$ cat src/rtl/mtr_pkg.sv
// Shared definitions for the meter increment scheduler: source indices,
// FSM encoding and the fixed-priority grant helper.
package mtr_pkg;

   localparam int NSRC      = 5;
   localparam int SRC_TIME  = 0;
   localparam int SRC_PERF  = 1;
   localparam int SRC_EBOX  = 2;
   localparam int SRC_CACHE = 3;
   localparam int SRC_INTV  = 4;

   typedef enum logic [1:0] {
      IDLE    = 2'd0,
      REQ     = 2'd1,
      HONORED = 2'd2,
      COOL    = 2'd3
   } mtr_sched_state_t;

   // Lowest index wins: TIME > PERF > EBOX > CACHE > INTV.
   function automatic logic [0:NSRC-1] first_onehot(input logic [0:NSRC-1] req);
      logic [0:NSRC-1] g;
      logic            found;
      g     = '0;
      found = 1'b0;
      for (int i = 0; i < NSRC; i++) begin
         if (req[i] && !found) begin
            g[i]  = 1'b1;
            found = 1'b1;
         end else begin
            g[i]  = 1'b0;
         end
      end
      return g;
   endfunction

endpackage

$ cat src/rtl/mtr_prio5.sv
// Five-source fixed-priority encoder; the interval source reports
// counter index 0 with is_vector set.
module mtr_prio5
   import mtr_pkg::*;
(
   input  logic [0:NSRC-1] req_i,
   output logic [1:0]      idx_o,
   output logic            any_o,
   output logic            is_vector_o
);

   logic [0:NSRC-1] grant;

   assign grant       = first_onehot(req_i);
   assign any_o       = |grant;
   assign is_vector_o = grant[SRC_INTV];
   assign idx_o       = {grant[SRC_EBOX] | grant[SRC_CACHE], grant[SRC_PERF] | grant[SRC_CACHE]};

endmodule

$ cat src/rtl/mtr_incr_sched.sv
// Meter-board service scheduler: latches counter overflows and interval
// done, arbitrates, and runs the PI request/honor/service handshake.
module mtr_incr_sched
   import mtr_pkg::*;
#(
   parameter int HONOR_TMO = 64,
   parameter int TMO_W     = 8
)
(
   input  logic       clk,
   input  logic       RESET,
   input  logic [0:3] OVF,
   input  logic       INTV_DONE,
   input  logic [2:0] PIA,
   input  logic       HONOR,
   input  logic       SERVICE_DONE,
   output logic       INTERRUPT_REQ,
   output logic [1:0] INCR_SEL,
   output logic       VECTOR_REQ,
   output logic [0:3] CLR_OVF,
   output logic       INTV_ACK,
   output logic [0:4] PENDING,
   output logic [0:3] LOST,
   output logic       BUSY
);

   localparam logic [TMO_W-1:0] TMO_LAST = TMO_W'(HONOR_TMO - 1);

   mtr_sched_state_t state_q, state_d;
   logic [0:NSRC-1]  sel_q, sel_d;
   logic [TMO_W-1:0] tmo_q, tmo_d;
   logic [0:NSRC-1]  pending_q, pending_d;
   logic [0:3]       lost_q, lost_d;
   logic [0:3]       clr_ovf_q, clr_ovf_d;
   logic             intv_ack_q, intv_ack_d;

   logic [0:NSRC-1]  set_vec, clr_vec, avail;
   logic [0:NSRC-1]  arb_grant;
   logic             arb_any;
   logic [1:0]       live_idx, held_idx;
   logic             live_any, held_any, live_vec, held_vec;

   // The service clear lands while the strobe is out; arbitration in that
   // cycle must not re-pick the source being cleared.
   assign set_vec   = {OVF, INTV_DONE};
   assign clr_vec   = {clr_ovf_q, intv_ack_q};
   assign avail     = pending_q & ~clr_vec;
   assign arb_grant = first_onehot(avail);
   assign arb_any   = |avail;

   mtr_prio5 u_live (.req_i(pending_q), .idx_o(live_idx), .any_o(live_any), .is_vector_o(live_vec));
   mtr_prio5 u_held (.req_i(sel_q),     .idx_o(held_idx), .any_o(held_any), .is_vector_o(held_vec));

   // State and datapath registers.
   always_ff @(posedge clk) begin
      if (RESET) begin
         state_q    <= IDLE;
         sel_q      <= '0;
         tmo_q      <= '0;
         pending_q  <= '0;
         lost_q     <= '0;
         clr_ovf_q  <= '0;
         intv_ack_q <= 1'b0;
      end else begin
         state_q    <= state_d;
         sel_q      <= sel_d;
         tmo_q      <= tmo_d;
         pending_q  <= pending_d;
         lost_q     <= lost_d;
         clr_ovf_q  <= clr_ovf_d;
         intv_ack_q <= intv_ack_d;
      end
   end

   // Pending capture: a new event beats a same-cycle service clear.
   always_comb begin
      pending_d = set_vec | (pending_q & ~clr_vec);
      lost_d    = lost_q | (OVF & pending_q[0:3] & ~clr_ovf_q);
   end

   // Next-state logic; COOL re-arbitrates on exit so the request is low one cycle.
   always_comb begin
      state_d    = state_q;
      sel_d      = sel_q;
      tmo_d      = '0;
      clr_ovf_d  = '0;
      intv_ack_d = 1'b0;
      case (state_q)
         IDLE, COOL: begin
            if ((PIA != 3'd0) && arb_any) begin
               state_d = REQ;
               sel_d   = arb_grant;
            end else begin
               state_d = IDLE;
            end
         end
         REQ: begin
            if (HONOR) begin
               state_d = HONORED;
            end else if (PIA == 3'd0) begin
               state_d = IDLE;
            end else if (tmo_q == TMO_LAST) begin
               state_d = COOL;
            end else begin
               tmo_d = tmo_q + TMO_W'(1);
            end
         end
         HONORED: begin
            if (SERVICE_DONE) begin
               state_d    = IDLE;
               clr_ovf_d  = sel_q[0:3];
               intv_ack_d = sel_q[SRC_INTV];
            end else begin
               state_d = HONORED;
            end
         end
         default: begin
            state_d = IDLE;
         end
      endcase
   end

   // Output decode: latched winner during the handshake, live winner otherwise.
   always_comb begin
      INCR_SEL   = 2'd0;
      VECTOR_REQ = 1'b0;
      if (((state_q == REQ) || (state_q == HONORED)) && held_any) begin
         INCR_SEL   = held_idx;
         VECTOR_REQ = held_vec;
      end else if (live_any) begin
         INCR_SEL   = live_idx;
         VECTOR_REQ = live_vec;
      end else begin
         INCR_SEL   = 2'd0;
         VECTOR_REQ = 1'b0;
      end
   end

   assign INTERRUPT_REQ = (state_q == REQ);
   assign BUSY          = (state_q != IDLE);
   assign CLR_OVF       = clr_ovf_q;
   assign INTV_ACK      = intv_ack_q;
   assign PENDING       = pending_q;
   assign LOST          = lost_q;

endmodule
$ cat config.mk
export PLATFORM = ihp-sg13g2
export DESIGN_NAME = mtr_incr_sched
export DESIGN_NICKNAME = d
export VERILOG_FILES = /design/src/rtl/mtr_pkg.sv /design/src/rtl/mtr_prio5.sv /design/src/rtl/mtr_incr_sched.sv
export SDC_FILE = /design/constraint.sdc
export NUM_CORES = 1
export LEC_CHECK = 0
export ABC_AREA = 1
export BUFFER_PORTS_ARGS = -buffer_cell sg13g2_buf_2
export CORE_AREA = 22 22 97 100
export DETAILED_ROUTE_END_ITERATION = 7
export DIE_AREA = 0 0 119 122
export PLACE_DENSITY = 0.73
export SYNTH_ARGS = -nofsm -noshare
export SYNTH_HDL_FRONTEND = slang
export SYNTH_HIERARCHICAL = 1
export SYNTH_SLANG_ARGS = --single-unit
$ cat constraint.sdc
create_clock -name clk -period 1 [get_ports clk]
set_input_delay 0.15 -clock clk [delete_from_list [all_inputs] [get_ports clk]]
set_output_delay 0.15 -clock clk [all_outputs]
set_load 0.02 [all_outputs]
After elaboration in Yosys (flattened, before gate mapping)
Index checks and enable logic that the tools add are counted.

operators by class
  add/subtract/negate cells = 1
  mux-type cells = 34
  equality and inequality tests = 5
  reduce and logical (&&, ||, !) cells = 38
  bitwise logic cells = 14

operator list
  operator               count
  $mux W1                27
  $reduce_or A5 Y1       4
  $logic_and A1 B1 Y1    14
  $logic_not A1 Y1       12
  $mux W2                6
  $add A8 B1 Y8 const B  1
  $and A4 B4 Y4          2
  $eq A8 B6 Y1 const B   1
  $pmux W2 S3            1
  $and A5 B5 Y5          1
  $not A5 Y5             1
  $or A5 B5 Y5           1
  $eq A2 B2 Y1 const B   2
  $ne A4 B2 Y1 const B   1
  $not A4 Y4             1
  $or A1 B1 Y1           4
  $or A4 B4 Y4           1
  $logic_not A3 Y1       1
  $not A1 Y1             3
  $reduce_bool A3 Y1     1
  $reduce_or A3 Y1       1
  $eq A2 B1 Y1 const B   1
  $logic_not A2 Y1       1
  $reduce_and A2 Y1      1
  3 further kinds        3

storage, ports and cells
  output and inout bits = 19
  register bits = 29
  input bits = 12

Longest topological paths before layout
Gate-level depths: netlist (run 1).

  word-level depth = 16
  mapped depth = 8

Hierarchy
The synthesis (run 1) kept the hierarchy.

by module, submodules not included
  module          sequential area each (um2)  times used  cells each  area each (um2)
  mtr_incr_sched  1,420.7                     1           153         2,503.9
  mtr_prio5       0.0                         2           11          98.0

Least setup slack after synthesis (run 1)
No wires, ideal clock.

  path type = register to register
  start = register state_q[1]
  end = register tmo_q[7]
  setup time = 0.119 ns
  buffers on the path = 1
  data required time = 0.881 ns
  data arrival time = 0.784 ns
  setup slack = 0.096 ns
  stages on the path, launching flop included = 9
  cells stage by stage = dfrbpq_1 -> inv_2 -> nand2_1 -> inv_1 -> nand2b_2 -> nor2_2 -> nand3_1 -> buf_8 -> nor2_2

on the way
  longest elaborated chain between the ends = 3

ends and longest elaborated chain
  what                               line                  source
  start, declared                    mtr_incr_sched.sv:29  mtr_sched_state_t state_q, state_d;
  start signal, assigned             mtr_incr_sched.sv:65  state_q <= state_d;
  $eq A2 B1 Y1                       -
  named net INTERRUPT_REQ            mtr_incr_sched.sv:17  output logic INTERRUPT_REQ,
  $not A1 Y1 (no source line)        -
  $reduce_or A5 Y1 (no source line)  -
  end signal, assigned               mtr_incr_sched.sv:67  tmo_q <= tmo_d;
  end, declared                      mtr_incr_sched.sv:31  logic [TMO_W-1:0] tmo_q, tmo_d;

The timed path passes the listed nets, and every way through them passes these cells.
A chain may end at the register's enable or synchronous reset.

Final worst setup path (run 1)
  start = register pending_q (netlist bit PENDING[3])
  end = output VECTOR_REQ

on the way
  longest elaborated chain between the ends = 8

ends and longest elaborated chain
  what                    line                   source
  start, declared         mtr_incr_sched.sv:32   logic [0:NSRC-1] pending_q, pending_d;
  start signal, assigned  mtr_incr_sched.sv:68   pending_q <= pending_d;
  $logic_and A1 B1 Y1 *   mtr_pkg.sv:26          if (req[i] && !found) begin
  $mux W1 *               mtr_pkg.sv:26
  $logic_not A1 Y1 *      mtr_pkg.sv:26
  $logic_and A1 B1 Y1 *   mtr_pkg.sv:26
  $mux W1 *               mtr_pkg.sv:26
  named net live_vec      mtr_incr_sched.sv:41   logic live_any, held_any, live_vec, held_vec;
  $reduce_or A5 Y1        mtr_prio5.sv:15        assign any_o = |grant;
  $mux W1 *               mtr_incr_sched.sv:130  end else if (live_any) begin
  $mux W1 *               mtr_incr_sched.sv:127  if (((state_q == REQ) || (state_q == HONORED)) && held_any) begin
  end, declared           mtr_incr_sched.sv:19   output logic VECTOR_REQ,

The timed path passes the listed nets; every way through them passes the cells marked *.

==> results.cfg, run 1 <==
[pwr]
ir_drop_uv = 8570
p_per_area_nw_per_um2 = 827
p_leak_uw = 0.146

[drt]
drt_iter0_drc = 62
wl_per_cell_um = 18.5
dr.pass1.iters = 4
via_count = 1283
wl_um = 5000
antenna_left = 0
vias_per_cell = 4.75
post-route-drc-count = 0

[critical_path]
worstReg2RegEnd = tmo_q[4]
r2r_setup_slack_ns = -0.02
slowest_delay_ns = 0.21
critPathCaptureType = output port
cp-start-kind = register
r2r_start = state_q[1]
path_cells = nor2_2 > nand2_1 > nor2b_2 > nand3_1 > o21ai_1 > buf_2
cp.required_ns = 0.85
crit_slowest_cell = dfrbpq_2
path_class = reg2out
cp_data_arrival_time_ns = 0.92
r2r_cells = 10
crit_fanout = 6

[finish]
final_common_cell = buf_2
drive_gt1_frac = 0.300
layout_common_cells = buf_2 (31), tiehi (29), inv_1 (29)
antenna_cells = 0
nets = 281
syn2layout_area_growth_pct = 31.5

[global_route]
grt_max_degree = 9
grt_antenna_before_repair = 0
track_usage = 0.0499
grt_pass1_vias = 1259
grt_overflow = 0
grt_pass1_wl_um = 7590

[outcome]
violations = negative setup slack
status = finished, violations left

[yosys]
syn_inst = 175
yosys_warnings = 5
synth.avg_cell_area_um2 = 15.4
ys_ff_latch = 29
yosysSeqAreaShare = 0.526
synth_cell_types = 23
syn_area_um2 = 2700

[clocking]
h-tree-depth = 3
cts_tree = done
cts.sinks = 29
cts.clk_slew.worst_paths_ns = 0.04
clockRootBuffer = buf_4
clk_latency_ns = 0.21
cts_buffers = 9
cts_buffer_depth = 2

[placed_design]
gp_congestion = 0.510
dp.final_hpwl_um = 3670
port_buffers = 30
pre_cts_ws_ns = 0.0443

[floorplanning]
die_x_um = 119
core_area_um2 = 5660
initial_core_util = 0.477
die_area_um2 = 14500
pin_count = 31
num_tap_cells = 0
num_rows = 20
die_h_um = 122

[sta]
report.final.slew_viol_count = 0
worst_slew_pin_slew_ns = 0.286
whs_ns = 0.107
setup_violations = 11
slew_headroom = 0.886
hold_viol_final = 0
worst_slack_ns = -0.0709
fmaxAchievable_ghz = 0.934
fin_crit_sh = 1.07
grt_setup_unrepaired = true
drv_fanout = 0
period_needed_ns = 1.07
fin_skew_ns = 0.00416

[hold_path]
min_to = PENDING[4]
holdPathStages = 3
hp-start = INTV_DONE
hold_path.class = in2reg

[run]
maxCapViolations = 0
## synth_stat cells
library cell	count	share of area
dfrbpq_1	29	0.53
inv_1	27	0.054
nand2_1	22	0.059
nand3_1	16	0.054
a21oi_1	14	0.047
nor2_1	14	0.038
nor2_2	14	0.056
nor2b_1	7	0.024
nor2b_2	4	0.019
xnor2_1	4	0.022
nand2_2	3	0.012
o21ai_1	3	0.010
xor2_1	3	0.016
nand2b_1	2	0.0067
nand2b_2	2	0.011
nand3b_1	2	0.0094
nand4_1	2	0.0081
nor3_1	2	0.0067
a21o_1	1	0.0047
buf_1	1	0.0027
buf_8	1	0.0087
inv_2	1	0.0027
tiehi	1	0.0027
## worst max path at each step
stage,from,to,cells after the start
after floorplan,state_q[1],tmo_q[7],8
after global placement,PIA[2],sel_q[2],7
after detailed placement,state_q[0],INCR_SEL[0],4
after CTS,sel_q[3],INCR_SEL[0],6
after global routing,sel_q[2],INCR_SEL[0],6
final,PENDING[3],VECTOR_REQ,6
## flip-flops by register name, indices dropped and copies added, names as in the netlist
name      cells
CLR_OVF       4
LOST          4
state_q       2
PENDING       5
tmo_q         8
sel_q         5
INTV_ACK      1
## where the power goes
| part | internal (µW) | total (µW) | switching, µW |
|---|---|---|---|
| registers | 1690 | 1730 | 39.5 |
| clock network | 337 | 617 | 280 |
| logic | 253 | 592 | 339 |
| total | 2280 | 2930 | 658 |
## layout make-up
class	count	area (µm²)
timing repair buffer	57	486
multi-input combinational	115	1110
tie	29	210
inverter	28	160
fill	319	2110
clock buffer	9	131
clock inverter	3	16.3
sequential	29	1440
## kinds of logic after synthesis
kind of cell	Yosys count	synth area share
AOI/OAI and AO/OA	18	0.0618
and+or+nand+nor	90	0.303
DFF	29	0.526
other	1	0.00269
xor gates and xnor gates	7	0.0376
buffers and inverters	30	0.0685
## stage by stage
stage	setup TNS, ns	utilization	total power (µW)	cells	area, µm²
after floorplan	0	-	2080	203	2900
after global routing	-1.03	0.627	3080	270	3550
after detailed placement	0	0.569	2230	239	3220
after global placement	0	0.569	2220	239	3220
final	-0.329	0.627	2930	270	3550
after CTS	-0.208	0.607	2900	258	3430
## critical path: cells and delay by family (launching register included)
kind            cells  cell delay (ns)
buf+inv             1             0.12
compound gates      1             0.05
simple gates        4             0.34
flops               1             0.21
## repair_timing
action / 4_1_cts / 5_1_grt
setup buffers: 7 / 13
pin swaps: 8 / 11
gates resized for setup: 9 / 9
endpoints found under the setup margin: 3 / 16
hold buffers: 0 / 0
## routing by layer
layer,wire [µm],GRT usage,vias up
Metal1,-,-,734
Metal5,0,0,-
Metal4,119,0,0
Metal2,2920,0.138,529
Metal3,1960,0.0715,20
(Power assumes the default switching activity.)
==> run 2, diff against run 1 <==
==> constraint.sdc (replaced) <==
create_clock -name clk -period 1 [get_ports clk]
set_input_delay 0.1 -clock clk [delete_from_list [all_inputs] [get_ports clk]]
set_output_delay 0.1 -clock clk [all_outputs]
set_load 0.02 [all_outputs]
==> run 2 against run 1 <==
  * The run still ends with negative setup slack unresolved
  * First-iteration DRC count decreased by 35%
  * Routed wire length decreased by 4.1%
  * Clock-buffer cell count unchanged
  * Clock skew about the same
  * Critical path depth unchanged
  * Critical endpoint is now INCR_SEL[1]
==> results.cfg, run 2 (synthesized netlist as in run 1, its figures left out) <==
[drt]
wl_per_cell_um = 18.2
wl_um = 4800
antenna_left = 0
drt_iter0_drc = 40
vias_per_cell = 4.72
dr.pass1.iters = 4
via_count = 1245
post-route-drc-count = 0

[floorplanning]
initial_core_util = 0.477
num_tap_cells = 0
num_rows = 20
die_h_um = 122
pin_count = 31
core_area_um2 = 5660
die_x_um = 119
die_area_um2 = 14500

[run]
maxCapViolations = 0

[clocking]
h-tree-depth = 3
cts.clk_slew.worst_paths_ns = 0.04
clockRootBuffer = buf_4
cts_buffer_depth = 2
cts_tree = done
cts_buffers = 9
cts.sinks = 29
clk_latency_ns = 0.22

[global_route]
grt_antenna_before_repair = 0
grt_pass1_wl_um = 7610
grt_overflow = 0
track_usage = 0.0500
grt_max_degree = 9
grt_pass1_vias = 1243

[placed_design]
dp.final_hpwl_um = 3730
gp_congestion = 0.512
port_buffers = 30
pre_cts_ws_ns = 0.0386

[sta]
drv_fanout = 0
slew_headroom = 0.915
period_needed_ns = 1.04
worst_slack_ns = -0.0351
fin_skew_ns = 0.00433
whs_ns = 0.0587
worst_slew_pin_slew_ns = 0.214
fmaxAchievable_ghz = 0.966
report.final.slew_viol_count = 0
setup_violations = 3
hold_viol_final = 0
fin_crit_sh = 1.04
grt_setup_unrepaired = true

[critical_path]
cp.required_ns = 0.90
path_cells = nor2_2 > nand3b_1 > nand2_2 > nand3_1 > o21ai_1 > buf_2
cp_data_arrival_time_ns = 0.94
crit_fanout = 6
path_class = reg2out
crit_start = sel_q[2]
cp-start-kind = register
critPathBufInv = 1
critPathCaptureType = output port
slowest_delay_ns = 0.19
crit_slowest_cell = dfrbpq_2
critPathTopFamily = simple AND/OR/NAND/NOR gates
r2r_start = state_q[1]

[finish]
antenna_cells = 0
final_common_cell = buf_2
layout_common_cells = buf_2 (31), tiehi (29), inv_1 (29)
top_register = tmo_q
nets = 275
seq_area_um2 = 1440
fin_util = 0.618
fill_cells = 313
multi_input_area_um2 = 1100
syn2layout_area_growth_pct = 29.6
drive_gt1_frac = 0.307
largest_reg_flops = 8

[outcome]
status = finished, violations left
violations = negative setup slack

[pwr]
p_total_uw = 2930
p_leak_uw = 0.149
ir_drop_uv = 10800
p_per_area_nw_per_um2 = 837

[hold_path]
hold_path.class = in2reg
hp-start = INTV_DONE
run 2: layout make-up:
cell class	count	share of cell area
flip-flops and latches	29	0.412
repair buffers	51	0.127
multi-input cells	115	0.315
tie cells	29	0.0602
inverters	28	0.0446
clock inverters	3	0.00467
clock buffers	9	0.0373
run 2: worst reg2reg max path: stages (launching register included):
cell	delay [ns]
dfrbpq_2	0.19
buf_1	0.08
inv_2	0.05
nand2_2	0.05
inv_2	0.05
nand2b_2	0.05
nor2_2	0.07
nand3_1	0.12
buf_8	0.12
nor2_2	0.05
run 2: worst paths after layout:
path,end,slack (ns),depth (start not counted)
max,INCR_SEL[1],-0.04,6
min,PENDING[4],0.06,3
max reg2reg,tmo_q[7],0.06,9
min reg2reg,LOST[1],0.28,2
run 2: timing repair:
item,CTS,global route
hold endpoints to repair,0,0
pin swaps,8,6
setup endpoints to repair,3,15
hold buffers,0,0
setup buffers,9,6
gates resized for setup,11,6
run 2: routing by layer:
metal / up-vias / global-route usage / wire [µm]
Metal1: 717 / - / -
Metal2: 520 / 0.142 / 2830
Metal3: 8 / 0.0693 / 1910
Metal4: 0 / 0 / 50
Metal5: - / 0 / 0
run 2: where the power goes:
group / switching (µW) / internal, µW
registers: 38.6 / 1690
clock network: 285 / 337
logic: 336 / 243
total: 659 / 2270
run 2: through the flow:
step,area (µm²),TNS [ns],cells
floorplan,2900,0,203
global placement,3220,0,239
detailed placement,3220,0,239
CTS,3440,-0.0398,258
global route,3500,-0.326,264
finish,3500,-0.0957,264
==> run 3, diff against run 2 <==
--- a/config.mk
+++ b/config.mk
@@ -5,11 +5,10 @@
 export SDC_FILE = /design/constraint.sdc
 export NUM_CORES = 1
 export LEC_CHECK = 0
-export ABC_AREA = 1
 export BUFFER_PORTS_ARGS = -buffer_cell sg13g2_buf_2
-export CORE_AREA = 22 22 97 100
+export CORE_AREA = 22 22 95 98
 export DETAILED_ROUTE_END_ITERATION = 7
-export DIE_AREA = 0 0 119 122
+export DIE_AREA = 0 0 117 120
 export PLACE_DENSITY = 0.73
 export SYNTH_ARGS = -nofsm -noshare
 export SYNTH_HDL_FRONTEND = slang
==> run 3 against run 2 <==
  * The run still ends with negative setup slack unresolved
  * Cell count shrank 8.3%
  * Register-to-register slack lost 0.08 ns
  * Clock skew shrank 0.0010 ns
  * Largest cell class unchanged
  * Design area shrank 3.1%
  * Critical endpoint unchanged
  * Synthesized cell count shrank 14%
  * Combinational power shrank 33%
==> results.cfg, run 3 <==
[critical_path]
worstReg2RegEnd = sel_q[1]
critPathCaptureType = output port
r2r_setup_slack_ns = -0.02
slowest_delay_ns = 0.19
critPathTopFamily = simple AND/OR/NAND/NOR gates
critPathCapture = INCR_SEL[1]
crit_start = sel_q[1]
critPathBufInv = 1
path_class = reg2out
crit_fanout = 6
cp-start-kind = register
cp.required_ns = 0.90
crit_slowest_cell = dfrbpq_2
r2r_start = state_q[1]
cp_data_arrival_time_ns = 1.01
r2r_cells = 6
cp.depth = 6
path_cells = nor4_2 > nand2b_1 > nand2_2 > nand3_1 > o21ai_1 > buf_2

[outcome]
status = finished, violations left
violations = negative setup slack

[yosys]
synth_area_leaders = dfrbpq_1 (56%), nor2_1 (8.2%), a21oi_1 (3.5%), xor2_1 (3.4%), nor4_2 (2.6%)
syn_area_um2 = 2560
yosysSeqAreaShare = 0.556
synth_top_area_cell = dfrbpq_1
synth.avg_cell_area_um2 = 17.0
yosys_warnings = 5
syn_inst = 150
ys_ff_latch = 29
yosys_most_used_dff = dfrbpq_1
synth_cell_types = 29
yosysTopAreaCellShare = 0.556
synth_common_cells = dfrbpq_1 (29), nor2_1 (29), inv_1 (11), a21oi_1 (10)

[global_route]
grt_antenna_before_repair = 0
grt_max_degree = 9
track_usage = 0.0506
grt_pass1_wl_um = 7430
grt_pass1_vias = 1165
grt_overflow = 0

[drt]
dr.pass1.iters = 4
metal2Wirelength_um = 2930
via_count = 1227
drt_iter0_drc = 31
post-route-drc-count = 0
wl_metal3_um = 1730
wl_per_cell_um = 19.9
vias_per_cell = 5.07
antenna_left = 0
wl_um = 4810
dr_wl_metal4_um = 143

[finish]
fill_cells = 277
layout_common_cells = buf_2 (34), tiehi (29), nor2_1 (28)
largest_reg_flops = 8
final_common_cell = buf_2
antenna_cells = 0
top_register = tmo_q
syn2layout_area_growth_pct = 32.6
drive_gt1_frac = 0.273
fin_area_um2 = 3390
nets = 253

[pwr]
pwr-share-seq = 0.629
switchingPower_uw = 514
p_total_uw = 2670
ir_drop_uv = 8160
p_leak_uw = 0.127
power_frac_comb = 0.145
switching_share = 0.193
p_per_area_nw_per_um2 = 787
clockPowerShare = 0.226
p_int_uw = 2150

[floorplanning]
die_x_um = 117
die_area_um2 = 14000
pin_count = 31
die_h_um = 120
initial_core_util = 0.491
num_rows = 19
num_tap_cells = 0
core_area_um2 = 5210

[placed_design]
pre_cts_ws_ns = -0.0357
place_area_um2 = 3080
dp.final_hpwl_um = 3750
port_buffers = 30
gp_congestion = 0.517

[sta]
fin_crit_sh = 1.11
worst_slew_pin_slew_ns = 0.244
grt_setup_unrepaired = true
worst_slack_ns = -0.108
drv_fanout = 0
period_needed_ns = 1.11
fin_skew_ns = 0.00333
fmaxAchievable_ghz = 0.902
setup_violations = 6
report.final.slew_viol_count = 0
hold_viol_final = 0
slew_headroom = 0.903

[run]
maxCapViolations = 0

[clocking]
cts_buffers = 9
clk_latency_ns = 0.21
clockRootBuffer = buf_4
cts.clk_slew.worst_paths_ns = 0.04
cts_tree = done
cts_buffer_depth = 2
h-tree-depth = 3
cts.sinks = 29

[hold_path]
hold_path.class = in2reg
-- run 3: changes by cell type in the layout (fill, tap and decap cells not counted), sizes merged, moves of 5 or more --
cell	before	now
nor2b	11	6
nor3	2	7
nand2	25	4
and2	0	7
inv	31	14
nand3	16	7
-- run 3: worst min path at each step --
stage	to	cells past startpoint	slack, ns	startpoint
6_report	PENDING[4]	2	0.05	RESET
5_1_grt	PENDING[4]	3	0.03	INTV_DONE
4_1_cts	PENDING[4]	2	0.04	RESET
3_5_place_dp	PENDING[4]	2	0.27	RESET
3_3_place_gp	LOST[3]	2	0.27	LOST[3]
2_1_floorplan	sel_q[3]	1	0.15	RESET
-- run 3: per-layer routing --
| layer | global-route usage | vias up | share of wire |
|---|---|---|---|
| Metal2 | 0.144 | 518 | 0.61 |
| Metal3 | 0.0689 | 30 | 0.36 |
| Metal1 | - | 679 | - |
| Metal4 | 0 | 0 | 0.030 |
| Metal5 | 0 | - | 0 |
-- run 3: kinds of logic (layout without fill, tap and decap cells) --
family                    Yosys count  count (layout)  synth area share
and+or+nand+nor                    79              79             0.290
DFF                                29              29             0.556
AOI/OAI and AO/OA                  20              20            0.0738
buffers and inverters              13              77            0.0319
xor gates and xnor gates            8               8            0.0454
other                               1              29           0.00284
-- run 3: final cells by class --
class / instances / area, µm² / share of cell area
Sequential cell: 29 / 1440 / 0.425
Multi-Input combinational cell: 107 / 1070 / 0.316
Timing Repair Buffer: 54 / 461 / 0.136
Tie cell: 29 / 210 / 0.0621
Clock buffer: 9 / 131 / 0.0385
Inverter: 11 / 59.9 / 0.0177
Clock inverter: 3 / 16.3 / 0.00482
-- run 3: per-stage QoR --
stage	utilization	TNS, ns	instances	hold slack, ns
finish	0.651	-0.351	242	0.0520
floorplan	-	0	178	0.153
CTS	0.633	-0.274	233	0.0440
detailed placement	0.591	-0.204	215	0.274
global route	0.651	-0.859	242	0.0322
global placement	0.591	0	215	0.270
-- run 3: repair_timing --
item,CTS,global route
gates resized for setup,9,8
endpoints found under the setup margin,11,16
hold buffers,0,0
pin swaps,9,11
cloned,0,0
setup buffers,6,9
-- run 3: power by group through the flow --
stage / Sequential [µW] / Combinational (µW) / Clock, µW
final: 1680 / 386 / 602
after global routing: 1680 / 422 / 672
after CTS: 1680 / 345 / 625
after detailed placement: 1690 / 319 / 0
after global placement: 1690 / 311 / 0
after floorplan: 1700 / 198 / 0
